<file path="src/rtl/prog_run_seq_if.sv">
// rtl/prog_run_seq_if.sv - load and dump stream bundle for the program-run sequencer
interface prog_run_seq_if;
    logic        s_valid;
    logic [31:0] s_data;
    logic        s_ready;
    logic        m_valid;
    logic [31:0] m_data;
    logic        m_ready;

    modport master (output s_valid, s_data, m_ready, input s_ready, m_valid, m_data);
    modport slave  (input s_valid, s_data, m_ready, output s_ready, m_valid, m_data);
endinterface

</file>
<file path="src/rtl/prog_run_seq.sv">
// rtl/prog_run_seq.sv - loads IMEM/DMEM from a stream, runs the CPU for N cycles, dumps DMEM
module prog_run_seq #(
    parameter int CNT_W  = 32,
    parameter int ILEN_W = 10,
    parameter int DLEN_W = 11
) (
    input  logic              clk,
    input  logic              arst,
    input  logic              start,
    input  logic [ILEN_W-1:0] i_len,
    input  logic [DLEN_W-1:0] d_len,
    input  logic [CNT_W-1:0]  run_cycles,
    input  logic [DLEN_W-1:0] dump_len,
    prog_run_seq_if.slave     bus,
    output logic [31:0]       addr_ext,
    output logic              wen_ext,
    output logic              ren_ext,
    output logic [31:0]       wdata_ext,
    output logic [31:0]       addr_ext_2,
    output logic              wen_ext_2,
    output logic              ren_ext_2,
    output logic [31:0]       wdata_ext_2,
    input  logic [31:0]       rdata_ext_2,
    output logic              cpu_arst_n,
    output logic              cpu_enable,
    output logic              busy,
    output logic              done
);
    typedef enum logic [2:0] {IDLE, LOAD_I, LOAD_D, RUN, DUMP_RD, DUMP_WAIT, DUMP_OUT} state_t;

    state_t            state_q, state_d;
    logic [DLEN_W-1:0] il_q, il_d, dl_q, dl_d, dump_q, dump_d;
    logic [CNT_W-1:0]  rc_q, rc_d, cyc_q, cyc_d;
    logic [DLEN_W-1:0] idx_q, idx_d, k_q, k_d;
    logic              busy_q, busy_d, done_q, done_d, arstn_q, arstn_d;
    logic [31:0]       mdata_q, mdata_d;
    logic              wen_i_q, wen_i_d, wen_d_q, wen_d_d;
    logic [31:0]       waddr_q, waddr_d, wdata_q, wdata_d;
    logic              s_ready_c, m_valid_c, enable_c, ren2_c;

    function automatic logic [31:0] byte_addr(input logic [DLEN_W-1:0] i);
        return {{(30-DLEN_W){1'b0}}, i, 2'b00};
    endfunction

    always_comb begin
        state_d   = state_q;
        il_d      = il_q;
        dl_d      = dl_q;
        rc_d      = rc_q;
        dump_d    = dump_q;
        cyc_d     = cyc_q;
        idx_d     = idx_q;
        k_d       = k_q;
        busy_d    = busy_q;
        done_d    = done_q;
        arstn_d   = arstn_q;
        mdata_d   = mdata_q;
        wen_i_d   = 1'b0;
        wen_d_d   = 1'b0;
        waddr_d   = '0;
        wdata_d   = '0;
        s_ready_c = 1'b0;
        m_valid_c = 1'b0;
        enable_c  = 1'b0;
        ren2_c    = 1'b0;
        case (state_q)
            IDLE: if (start) begin
                il_d    = DLEN_W'(i_len);
                dl_d    = d_len;
                rc_d    = run_cycles;
                dump_d  = dump_len;
                cyc_d   = '0;
                idx_d   = '0;
                k_d     = '0;
                done_d  = 1'b0;
                arstn_d = 1'b0;
                busy_d  = 1'b1;
                if (i_len != '0)                                state_d = LOAD_I;
                else if (d_len != '0)                           state_d = LOAD_D;
                else if (run_cycles != '0 || dump_len != '0) begin
                    state_d = RUN;
                    arstn_d = 1'b1;
                end else begin
                    busy_d = 1'b0;
                    done_d = 1'b1;
                end
            end
            // Writes are registered here and issued next cycle, so the last
            // word lands in the first cycle of the following state.
            LOAD_I, LOAD_D: begin
                s_ready_c = 1'b1;
                if (bus.s_valid) begin
                    wen_i_d = (state_q == LOAD_I);
                    wen_d_d = (state_q == LOAD_D);
                    waddr_d = byte_addr(idx_q);
                    wdata_d = bus.s_data;
                    if (idx_q == ((state_q == LOAD_I) ? il_q : dl_q) - DLEN_W'(1)) begin
                        idx_d = '0;
                        if (state_q == LOAD_I && dl_q != '0) begin
                            state_d = LOAD_D;
                        end else begin
                            state_d = RUN;
                            arstn_d = 1'b1;
                        end
                    end else begin
                        idx_d = idx_q + DLEN_W'(1);
                    end
                end
            end
            // RUN is always visited after loading, so the trailing DMEM write
            // can never collide with a dump read on the same port.
            RUN: begin
                enable_c = (rc_q != '0);
                if (rc_q == '0 || cyc_q == rc_q - CNT_W'(1)) begin
                    if (dump_q != '0) begin
                        state_d = DUMP_RD;
                    end else begin
                        state_d = IDLE;
                        busy_d  = 1'b0;
                        done_d  = 1'b1;
                    end
                end else begin
                    cyc_d = cyc_q + CNT_W'(1);
                end
            end
            DUMP_RD: begin
                ren2_c  = 1'b1;
                state_d = DUMP_WAIT;
            end
            DUMP_WAIT: begin
                mdata_d = rdata_ext_2;
                state_d = DUMP_OUT;
            end
            DUMP_OUT: begin
                m_valid_c = 1'b1;
                if (bus.m_ready) begin
                    if (k_q + DLEN_W'(1) == dump_q) begin
                        state_d = IDLE;
                        busy_d  = 1'b0;
                        done_d  = 1'b1;
                    end else begin
                        k_d     = k_q + DLEN_W'(1);
                        state_d = DUMP_RD;
                    end
                end
            end
            default: state_d = IDLE;
        endcase
    end

    always_ff @(posedge clk or posedge arst) begin
        if (arst) begin
            state_q <= IDLE;
            il_q    <= '0;
            dl_q    <= '0;
            rc_q    <= '0;
            dump_q  <= '0;
            cyc_q   <= '0;
            idx_q   <= '0;
            k_q     <= '0;
            busy_q  <= 1'b0;
            done_q  <= 1'b0;
            arstn_q <= 1'b0;
            mdata_q <= '0;
            wen_i_q <= 1'b0;
            wen_d_q <= 1'b0;
            waddr_q <= '0;
            wdata_q <= '0;
        end else begin
            state_q <= state_d;
            il_q    <= il_d;
            dl_q    <= dl_d;
            rc_q    <= rc_d;
            dump_q  <= dump_d;
            cyc_q   <= cyc_d;
            idx_q   <= idx_d;
            k_q     <= k_d;
            busy_q  <= busy_d;
            done_q  <= done_d;
            arstn_q <= arstn_d;
            mdata_q <= mdata_d;
            wen_i_q <= wen_i_d;
            wen_d_q <= wen_d_d;
            waddr_q <= waddr_d;
            wdata_q <= wdata_d;
        end
    end

    assign bus.s_ready = s_ready_c;
    assign bus.m_valid = m_valid_c;
    assign bus.m_data  = mdata_q;
    assign addr_ext    = wen_i_q ? waddr_q : '0;
    assign wen_ext     = wen_i_q;
    assign ren_ext     = 1'b0;
    assign wdata_ext   = wen_i_q ? wdata_q : '0;
    assign addr_ext_2  = wen_d_q ? waddr_q : (ren2_c ? byte_addr(k_q) : '0);
    assign wen_ext_2   = wen_d_q;
    assign ren_ext_2   = ren2_c;
    assign wdata_ext_2 = wen_d_q ? wdata_q : '0;
    assign cpu_arst_n  = arstn_q;
    assign cpu_enable  = enable_c;
    assign busy        = busy_q;
    assign done        = done_q;
endmodule

</file>
<file path="src/flat_wrapper.sv">
// flat-port wrapper written by rule: the top's interface ports become plain ports
module prog_run_seq_flat 
#(
    parameter int CNT_W  = 32,
    parameter int ILEN_W = 10,
    parameter int DLEN_W = 11
)
  (clk, arst, start, i_len, d_len, run_cycles, dump_len, addr_ext, wen_ext, ren_ext, wdata_ext, addr_ext_2, wen_ext_2, ren_ext_2, wdata_ext_2, rdata_ext_2, cpu_arst_n, cpu_enable, busy, done, bus_s_valid, bus_s_data, bus_m_ready, bus_s_ready, bus_m_valid, bus_m_data);
  prog_run_seq_if bus_i ();
  input  logic clk;
  input  logic arst;
  input  logic start;
  input  logic [ILEN_W-1:0] i_len;
  input  logic [DLEN_W-1:0] d_len;
  input  logic [CNT_W-1:0] run_cycles;
  input  logic [DLEN_W-1:0] dump_len;
  output logic [31:0] addr_ext;
  output logic wen_ext;
  output logic ren_ext;
  output logic [31:0] wdata_ext;
  output logic [31:0] addr_ext_2;
  output logic wen_ext_2;
  output logic ren_ext_2;
  output logic [31:0] wdata_ext_2;
  input  logic [31:0] rdata_ext_2;
  output logic cpu_arst_n;
  output logic cpu_enable;
  output logic busy;
  output logic done;
  input wire logic [$bits(bus_i.s_valid)-1:0] bus_s_valid;
  input wire logic [$bits(bus_i.s_data)-1:0] bus_s_data;
  input wire logic [$bits(bus_i.m_ready)-1:0] bus_m_ready;
  output wire logic [$bits(bus_i.s_ready)-1:0] bus_s_ready;
  output wire logic [$bits(bus_i.m_valid)-1:0] bus_m_valid;
  output wire logic [$bits(bus_i.m_data)-1:0] bus_m_data;
  assign bus_i.s_valid = bus_s_valid;
  assign bus_i.s_data = bus_s_data;
  assign bus_i.m_ready = bus_m_ready;
  assign bus_s_ready = bus_i.s_ready;
  assign bus_m_valid = bus_i.m_valid;
  assign bus_m_data = bus_i.m_data;
  prog_run_seq #(.CNT_W(CNT_W), .ILEN_W(ILEN_W), .DLEN_W(DLEN_W)) u_core (.clk(clk), .arst(arst), .start(start), .i_len(i_len), .d_len(d_len), .run_cycles(run_cycles), .dump_len(dump_len), .bus(bus_i), .addr_ext(addr_ext), .wen_ext(wen_ext), .ren_ext(ren_ext), .wdata_ext(wdata_ext), .addr_ext_2(addr_ext_2), .wen_ext_2(wen_ext_2), .ren_ext_2(ren_ext_2), .wdata_ext_2(wdata_ext_2), .rdata_ext_2(rdata_ext_2), .cpu_arst_n(cpu_arst_n), .cpu_enable(cpu_enable), .busy(busy), .done(done));
endmodule
</file>
<file path="config.mk">
export PLATFORM = ihp-sg13g2
export DESIGN_NAME = prog_run_seq_flat
export DESIGN_NICKNAME = d
export VERILOG_FILES = /design/src/rtl/prog_run_seq_if.sv /design/src/rtl/prog_run_seq.sv /design/src/flat_wrapper.sv
export SDC_FILE = /design/constraint.sdc
export NUM_CORES = 1
export LEC_CHECK = 0
export ABC_AREA = 1
export BUFFER_PORTS_ARGS = -buffer_cell sg13g2_buf_4
export CORE_MARGIN = 25
export CORE_UTILIZATION = 35
export DETAILED_ROUTE_END_ITERATION = 8
export GPL_ROUTABILITY_DRIVEN = 0
export PLACE_DENSITY_LB_ADDON = 0.3
export SLEW_MARGIN = 10
export SYNTH_ARGS = -nofsm -noshare
export SYNTH_HDL_FRONTEND = slang
export SYNTH_SLANG_ARGS = --single-unit
</file>
<file path="constraint.sdc">
create_clock -name clk -period 5.5 [get_ports clk]
set_input_delay 1.1 -clock clk [delete_from_list [all_inputs] [get_ports clk]]
set_output_delay 1.1 -clock clk [all_outputs]
set_load 0.01 [all_outputs]
</file>
==> impl_metrics.toml, run 1 <==
[routing]
antenna_left = 0
vias_per_cell = 5.49
avgRoutedWirePerCell_microns = 26.7
wl_mm = 46.6
drt_first_pass_iters = 4
vias = 9579
drcViolationCount = 0
drt_iter0_drc = 504

[die]
n_tap_cell = 0
num_rows = 63
fp.dieH_microns = 291
core_sq_um = 57200
io_pins = 303
die_area_sq_um = 84500
dieWidth_microns = 291
initial_utilization_pct = 35.5

[clock_network]
htree_levels = 2
clkSinkCount = 201
path_clk_slew_ns = 0.03
cts_root_buf = "buf_8"
cts_buffers = 31
clockBufferDepth = 3
cts_hold_buf = 0
cts_resized = 0
postCtsSetupBuffers = 0
clock_latency_ns = 0.31
cts_tree = "built"

[logic_synthesis]
synth_warnings = 1
synth_top_flop_cell = "dfrbpq_1"
synth.distinct_cells = 32
seq_area_frac_synth_pct = 48.5
syn_avg_cell_area_sq_um = 14.4
syn-cell-area_sq_um = 20300
syn_inst = 1410
synth_seq_cells = 201

[timing]
finalSetupTns_ns = 0
drv_fanout = 0
max_freq_mhz = 306
fin_worst_skew_ns = 0.0143
drv_slew = 0
slew_headroom_pct = 82.6
period_needed_ns = 3.27
worstMarginPinSlew_ns = 0.437
rsz0062_at_grt = "false"
fin_crit_sh_pct = 59.4
final-hold-violation-count = 0
setup_viol = 0

[cells_and_area]
syn_to_final_growth_pct = 26.6
drive_gt1_share_pct = 19.1
nets = 1876
antennaDiodeCount = 0

[global_route]
overflow = 0
grt_max_degree = 9
grt_pass1_wl_mm = 69.7
grt_usage_pct = 7.03
grt_antenna_before_repair = 0
grt_pass1_vias = 9956

[critical_path]
critical_path_required_ns = 5.68
path_class = "register to register"
critPathArrivalTime_ns = 3.45
worst_setup_path_start_kind = "register"
crit_chain = "nor2_2 > nand4_1 > nor3_2 > nand4_1 > nor3_2 > nand2_2 > nor2b_2 > nand2_2 > nor2_2 > nand3b_1 > xnor2_1 > and2_1 > nor3_2 > nand2_2 > nand2_2 > buf_1 > buf_1 > buf_1 > nand2_1 > nand2_1 > nand2_1"
path_buf_inv = 3
slowest_stage = "nand4_1"
endpoint_kind = "register"
cpMostUsedCell = "nand2_2"
critical_path.top_delay_family = "simple AND/OR/NAND/NOR gates"
critPathMaxStageDelay_ns = 0.26
r2r_slack_ns = 2.23
worstPathMaxFanout = 8

[placement]
numPortBuffers = 259
dp_hpwl_mm = 39.2

[run]
cap_violations = 0

[power_and_ir_drop]
power_density_nw_per_um2 = 215
p_leak_nw = 2130
p_total_mw = 5.53
vdd_drop_max_mv = 3.04

[status]
status = "completed"

[min_path]
hold_path.class = "register to register"
## registers in the layout, summed over array words and instances (netlist names)
name / cells
u_core.rc_q: 32
u_core.k_q: 11
u_core.wdata_q: 32
u_core.wen_ext: 1
u_core.state_q: 3
u_core.il_q: 10
u_core.bus.m_data: 32
u_core.done: 1
u_core.waddr_q: 11
u_core.dump_q: 11
u_core.cyc_q: 32
u_core.busy: 1
u_core.wen_ext_2: 1
u_core.cpu_arst_n: 1
u_core.idx_q: 11
u_core.dl_q: 11
## placed cells by master (no fill, tap or decap), types with 29 or more instances in the layout
cell and count:
nand2_1 281, buf_4 259, inv_1 208, dfrbpq_1 201, nor2_1 114, buf_1 101, nand3_1 85, xnor2_1 60
o21ai_1 59, nor3_1 58, mux2_1 45, nor2b_1 43, tielo 43, a21oi_1 41, buf_16 29
## tightest hold or removal path, cell delays in order, from the launching register on
cell and delay (ns):
dfrbpq_1 0.18, nand2_1 0.04, o21ai_1 0.04
## cell families after synthesis
family	synth area share (%)
buf+inv	9.83
mux	4.02
flops	48.5
xor+xnor	4.65
simple gates	27.7
other cells	0.0358
compound gates	5.28
## Yosys cell counts (2+ instances only)
cell type / count / area [sq um]
a21o_1: 12 / 152
a21oi_1: 41 / 372
and2_1: 3 / 27.2
and4_1: 3 / 43.5
buf_1: 90 / 653
buf_2: 7 / 63.5
buf_8: 5 / 118
dfrbpq_1: 201 / 9850
inv_1: 207 / 1130
mux2_1: 45 / 816
nand2_1: 281 / 2040
nand2_2: 23 / 250
nand2b_1: 6 / 54.4
nand3_1: 85 / 771
nand3b_1: 6 / 76.2
nand4_1: 23 / 250
nor2_1: 114 / 827
nor2_2: 4 / 43.5
nor2b_1: 43 / 390
nor2b_2: 2 / 25.4
nor3_1: 58 / 526
nor3_2: 8 / 131
nor4_1: 13 / 142
o21ai_1: 59 / 535
xnor2_1: 60 / 871
xor2_1: 5 / 72.6
## path summary, 6_finish.rpt
| path | startpoint | to | depth (start not counted) |
|---|---|---|---|
| min reg2reg | u_core.dl_q[5]$_DFFE_PP0P_ | u_core.dl_q[5]$_DFFE_PP0P_ | 2 |
| max in group asynchronous | arst | u_core.rc_q[0]$_DFFE_PP0P_ | 8 |
| max | u_core.rc_q[1]$_DFFE_PP0P_ | u_core.state_q[0]$_DFFE_PP0P_ | 21 |
| min in group asynchronous | arst | u_core.bus.m_data[6]$_DFFE_PP0P_ | 2 |
| max reg2reg | u_core.rc_q[1]$_DFFE_PP0P_ | u_core.state_q[0]$_DFFE_PP0P_ | 21 |
| min | u_core.dl_q[5]$_DFFE_PP0P_ | u_core.dl_q[5]$_DFFE_PP0P_ | 2 |
## per-stage QoR
step	hold WS, ns	worst slack [ns]	instances	instance area, sq um	util (%)
2_1_floorplan	0.268	0.785	1452	20600	-
3_3_place_gp	0.283	2.42	1710	24200	42.4
3_5_place_dp	0.282	2.24	1710	24200	42.4
4_1_cts	0.290	2.22	1745	25700	44.9
5_1_grt	0.314	1.86	1745	25700	44.9
6_report	0.292	2.23	1745	25700	44.9
## final cells by class
class / count / area (sq um)
Inverter: 209 / 1140
Clock inverter: 1 / 5.44
Timing Repair Buffer: 361 / 4500
Clock buffer: 34 / 1430
Multi-Input combinational cell: 896 / 8440
Tie cell: 43 / 312
Fill cell: 3423 / 31500
Sequential cell: 201 / 9850
## metal layers
| layer | vias to the layer above | wire (microns) | global-route usage [%] |
|---|---|---|---|
| Metal5 | - | 7 | 0 |
| Metal4 | 3 | 594 | 0.0402 |
| Metal3 | 112 | 21700 | 12.0 |
| Metal2 | 4281 | 24300 | 16.4 |
| Metal1 | 5183 | - | - |
## where the power goes
group | internal (mW) | switching [mW] | total (mW)
combinational | 0.665 | 0.820 | 1.49
clock | 0.828 | 0.431 | 1.26
sequential | 2.59 | 0.193 | 2.78
Power figures use the tool's default switching activity.
==> run 2: changes to the inputs <==
==> constraint.sdc (replaced) <==
create_clock -name clk -period 2.98 [get_ports clk]
set_input_delay 0.596 -clock clk [delete_from_list [all_inputs] [get_ports clk]]
set_output_delay 0.596 -clock clk [all_outputs]
set_load 0.01 [all_outputs]
==> run 2 against run 1 <==
Die area did not move. Cell area grew 0.45%. Critical endpoint is now u_core.cyc_q[2]$_DFFE_PP0P_. Combinational power rose by 83%. First-iteration DRC count down 14%. Clock power up 84%. Sequential cell count stayed put. Sequential share of layout area shrank 0.17 points. Global-route usage is 0.20 points lower. Clock skew down 0.0060 ns.
==> impl_metrics.toml, run 2 (same netlist as run 1, synthesis figures left out) <==
[routing]
route.layer.metal2.wl_mm = 23.8
wl_metal4_microns = 540
vias = 9536
route.metal3.wl_mm = 21.3
drcViolationCount = 0
avgRoutedWirePerCell_microns = 26.0
antenna_left = 0
drt_iter0_drc = 435
drt_first_pass_iters = 4
vias_per_cell = 5.42
wl_mm = 45.7

[placement]
dp_hpwl_mm = 38.5
numPortBuffers = 259
dp.cells = 1718

[timing]
worstMarginPinSlew_ns = 0.495
setup_viol = 0
max_freq_mhz = 369
finalSetupTns_ns = 0
drv_slew = 0
slew_headroom_pct = 80.2
fin_crit_sh_pct = 90.8
fin_worst_skew_ns = 0.00834
drv_fanout = 0
holdWs_ns = 0.294
final-hold-violation-count = 0
period_needed_ns = 2.71

[die]
initial_utilization_pct = 35.5
dieWidth_microns = 291
die_area_sq_um = 84500
n_tap_cell = 0
io_pins = 303
num_rows = 63
core_sq_um = 57200
fp.dieH_microns = 291

[cells_and_area]
drive_gt1_share_pct = 19.2
nets = 1890
antennaDiodeCount = 0
syn_to_final_growth_pct = 27.2
ff_latch_area_sq_um = 9850
multiInputGateArea_sq_um = 8440
layout_commonest_cell = "nand2_1"
n_fill_cell = 3431
finalNonFillerCells = 1759
final_cell_mix = "nand2_1 (281), buf_4 (260), inv_1 (207)"

[critical_path]
path_class = "register to register"
rr_endpoint = "u_core.cyc_q[2]$_DFFE_PP0P_"
worst_setup_path_start_kind = "register"
startpoint = "u_core.rc_q[1]$_DFFE_PP0P_"
r2r_start = "u_core.rc_q[1]$_DFFE_PP0P_"
r2r_cells = 20
critPathArrivalTime_ns = 2.90
r2r_slack_ns = 0.27
endpoint_kind = "register"
worstPathMaxFanout = 8
critical_path_required_ns = 3.17

[status]
status = "completed"

[power_and_ir_drop]
power_density_nw_per_um2 = 395
p_leak_nw = 2130
combPwrFrac_pct = 26.7
vdd_drop_max_mv = 8.37
p_sw_mw = 2.65
internal_power_mw = 7.54
p_sw_share_pct = 26.0
power.share.clock_pct = 22.8
seqPwrFrac_pct = 50.5

[clock_network]
cts_tree = "built"
htree_levels = 2
cts_root_buf = "buf_8"
cts_hold_buf = 0
cts_buffers = 31
clock_latency_ns = 0.30
clkSinkCount = 201
path_clk_slew_ns = 0.03
clockBufferDepth = 3

[global_route]
grt_pass1_wl_mm = 68.0
overflow = 0
grt_max_degree = 9
grt_antenna_before_repair = 0
grt_usage_pct = 6.82
grt_pass1_vias = 9714

[run]
cap_violations = 0

[min_path]
hold_path.class = "register to register"
min_path_cells = 2
hold_start = "u_core.done$_DFFE_PP0P_"
hold_path_end = "u_core.done$_DFFE_PP0P_"
run 2: cell count changes in the layout (fill, tap and decap cells not counted), sizes merged:
cell	delta
buf	+14
run 2: how the worst max path moves through the flow:
| stage | slack [ns] | endpoint | cells past startpoint |
|---|---|---|---|
| floorplan | 0.45 | u_core.bus.m_data[0]$_DFFE_PP0P_ | 1 |
| global placement | 0.29 | u_core.cyc_q[14]$_DFFE_PP0P_ | 19 |
| detailed placement | 0.17 | u_core.cyc_q[10]$_DFFE_PP0P_ | 19 |
| CTS | 0.13 | u_core.cyc_q[10]$_DFFE_PP0P_ | 19 |
| global route | -0.02 | u_core.cyc_q[5]$_DFFE_PP0P_ | 20 |
| finish | 0.27 | u_core.cyc_q[2]$_DFFE_PP0P_ | 20 |
run 2: timing repair:
item                       CTS  global route
setup buffers                0             6
gates resized for setup      0             1
setup endpoints to repair    0            37
run 2: power by group through the flow:
stage | Sequential, mW | Combinational (mW) | Clock, mW
after global routing | 5.22 | 3.04 | 2.45
after detailed placement | 5.19 | 2.73 | 0
final | 5.15 | 2.73 | 2.32
after floorplan | 5.10 | 1.84 | 0
after CTS | 5.15 | 2.75 | 2.35
after global placement | 5.17 | 2.71 | 0
run 2: metal layers:
metal | up-vias | GRT usage [%] | share of wire (%)
Metal3 | 100 | 11.7 | 47
Metal1 | 5218 | - | -
Metal5 | - | 0 | 0.020
Metal2 | 4214 | 15.9 | 52
Metal4 | 4 | 0.0704 | 1.2
run 2: final cells by class:
type,count,share of cell area [%]
flip-flops and latches,201,38.2
inverters,209,4.44
clock inverters,1,0.0211
repair buffers,375,17.9
multi-input cells,896,32.7
tie cells,43,1.21
clock buffers,34,5.56
run 2: critical path, cell delays in order, from the launching register on:
cell and delay [ns]:
dfrbpq_1 0.20, nor2_2 0.10, nand4_1 0.17, nor3_2 0.16, nand4_1 0.14, buf_4 0.11, nor3_2 0.17, nand2_2 0.14
nor2b_2 0.10, nand2_2 0.11, nor2_2 0.10, nand3b_1 0.18, xnor2_1 0.15, and2_1 0.10, nor3_2 0.10, nand2_2 0.07
nand2_2 0.09, nand2_2 0.14, buf_2 0.17, nand2_2 0.05, nand2_2 0.04
run 2: metrics by stage:
| step | setup slack, ns | power (mW) | cell area, sq um | util [%] |
|---|---|---|---|---|
| after floorplan | 0.446 | 6.94 | 20600 | - |
| after global placement | 0.290 | 7.88 | 24300 | 42.5 |
| after detailed placement | 0.171 | 7.91 | 24300 | 42.5 |
| after CTS | 0.134 | 10.3 | 25700 | 45.1 |
| after global routing | -0.0176 | 10.7 | 25800 | 45.1 |
| final | 0.273 | 10.2 | 25800 | 45.1 |
==> run 3: changes to the inputs <==
--- a/config.mk
+++ b/config.mk
@@ -7,6 +7,7 @@
 export LEC_CHECK = 0
 export ABC_AREA = 1
 export BUFFER_PORTS_ARGS = -buffer_cell sg13g2_buf_4
+export CORE_ASPECT_RATIO = 1.2
 export CORE_MARGIN = 25
 export CORE_UTILIZATION = 35
 export DETAILED_ROUTE_END_ITERATION = 8
==> run 3 against run 2 <==
Via count rose by 1.7%. Cell count did not move. Setup slack got worse by 0.020 ns. Power rose by 0.21%. First-iteration DRC count fell by 14%. Register-to-register slack got worse by 0.02 ns. Largest cell class unchanged. Critical path depth rose by 2. Global-route usage rose by 0.14 points. Clock-buffer cell count did not move.
==> impl_metrics.toml, run 3 (same netlist as run 1, synthesis figures left out) <==
[die]
core_sq_um = 57100
io_pins = 303
num_rows = 69
die_area_sq_um = 84600
fp.dieH_microns = 314
dieWidth_microns = 270
initial_utilization_pct = 35.5
n_tap_cell = 0

[critical_path]
path_class = "register to register"
critPathMaxStageDelay_ns = 0.19
critical_path_required_ns = 3.16
r2r_slack_ns = 0.25
worst_setup_path_start_kind = "register"
r2r_cells = 22
crit_chain = "nor2_2 > nand4_1 > nor3_2 > nand4_1 > buf_4 > nor3_2 > nand2_2 > nor2b_2 > nand2_2 > nor2_2 > nand3b_1 > buf_4 > xnor2_1 > and2_1 > nor3_2 > nand2_2 > nand2_2 > buf_2 > buf_4 > buf_1 > nand3_1 > nand2_1"
worstPathMaxFanout = 8
r2r_start = "u_core.rc_q[1]$_DFFE_PP0P_"
cpMostUsedCell = "nand2_2"
slowest_stage = "dfrbpq_1"
critical_path.top_delay_family = "simple AND/OR/NAND/NOR gates"
rr_endpoint = "u_core.cyc_q[3]$_DFFE_PP0P_"
path_buf_inv = 5
critPathArrivalTime_ns = 2.91
endpoint_kind = "register"

[routing]
wl_mm = 46.4
vias_per_cell = 5.51
vias = 9699
drcViolationCount = 0
avgRoutedWirePerCell_microns = 26.4
drt_iter0_drc = 376
drt_first_pass_iters = 4
antenna_left = 0

[timing]
drv_fanout = 0
drv_slew = 0
setup_viol = 0
finalSetupTns_ns = 0
worstMarginPinSlew_ns = 0.440
postLayoutSetupSlackWorst_ns = 0.252
period_needed_ns = 2.73
fin_worst_skew_ns = 0.00976
holdWs_ns = 0.292
max_freq_mhz = 367
slew_headroom_pct = 82.4
final-hold-violation-count = 0
fin_crit_sh_pct = 91.5

[cells_and_area]
antennaDiodeCount = 0
drive_gt1_share_pct = 19.4
syn_to_final_growth_pct = 27.4
final_cell_mix = "nand2_1 (281), buf_4 (263), inv_1 (207)"
finalNonFillerCells = 1759
nets = 1890
fin_area_sq_um = 25900
layout_commonest_cell = "nand2_1"
fin_util_pct = 45.3

[clock_network]
cts_root_buf = "buf_8"
cts_resized = 0
htree_levels = 2
clkSinkCount = 201
postCtsSetupBuffers = 0
clockBufferDepth = 3
clock_latency_ns = 0.31
cts_buffers = 31
cts_hold_buf = 0
cts_tree = "built"
path_clk_slew_ns = 0.03

[power_and_ir_drop]
p_total_mw = 10.2
p_leak_nw = 2110
power_density_nw_per_um2 = 395
vdd_drop_max_mv = 9.06

[global_route]
grt_max_degree = 9
grt_antenna_before_repair = 0
grt_usage_pct = 6.97
overflow = 0
grt_pass1_wl_mm = 68.9
grt_pass1_vias = 9833

[run]
cap_violations = 0

[placement]
dp.cells = 1717
dp_hpwl_mm = 39.1
numPortBuffers = 259
post-place-ws_ns = 0.177
dpl-instance-area_sq_um = 24300

[min_path]
hold_path.class = "register to register"
hold_path_end = "u_core.dl_q[5]$_DFFE_PP0P_"
min_path_cells = 2
hold_start = "u_core.dl_q[5]$_DFFE_PP0P_"

[status]
status = "completed"
## run 3: cell count changes in the layout (fill, tap and decap cells not counted)
cell and change:
buf_1 -4, buf_4 +3, buf_2 -1, buf_8 +2
## run 3: worst max path at each step
stage,from,endpoint,slack [ns],cells past startpoint
detailed placement,u_core.rc_q[1]$_DFFE_PP0P_,u_core.cyc_q[0]$_DFFE_PP0P_,0.18,20
global route,u_core.rc_q[1]$_DFFE_PP0P_,u_core.cyc_q[0]$_DFFE_PP0P_,-0.008,22
CTS,u_core.rc_q[1]$_DFFE_PP0P_,u_core.cyc_q[3]$_DFFE_PP0P_,0.15,20
global placement,u_core.rc_q[1]$_DFFE_PP0P_,u_core.cyc_q[0]$_DFFE_PP0P_,0.28,20
finish,u_core.rc_q[1]$_DFFE_PP0P_,u_core.cyc_q[3]$_DFFE_PP0P_,0.25,22
floorplan,arst,u_core.bus.m_data[0]$_DFFE_PP0P_,0.45,1
## run 3: power breakdown
group / total [mW] / internal (mW) / switching (mW)
registers: 5.14 / 4.78 / 0.362
clock network: 2.31 / 1.53 / 0.784
logic: 2.76 / 1.26 / 1.50
total: 10.2 / 7.56 / 2.65
## run 3: worst reg2reg max path: cells and delay by family, from the launching register on
kind	cells	stage delay, ns
DFF	1	0.19
buffers and inverters	5	0.60
xor gates and xnor gates	1	0.10
and+or+nand+nor	16	1.70
## run 3: per-layer routing
metal	vias to the layer above	wire length, microns	track usage (%)
Metal1	5222	-	-
Metal4	0	606	0.0865
Metal3	92	22600	12.1
Metal2	4385	23300	16.0
Metal5	-	0	0
## run 3: area by class of cell
type | instances | area, sq um
fillers | 3452 | 31200
flip-flops and latches | 201 | 9850
tie cells | 43 | 312
clock buffers | 34 | 1430
repair buffers | 375 | 4670
inverters | 209 | 1150
clock inverters | 1 | 5.44
multi-input cells | 896 | 8440
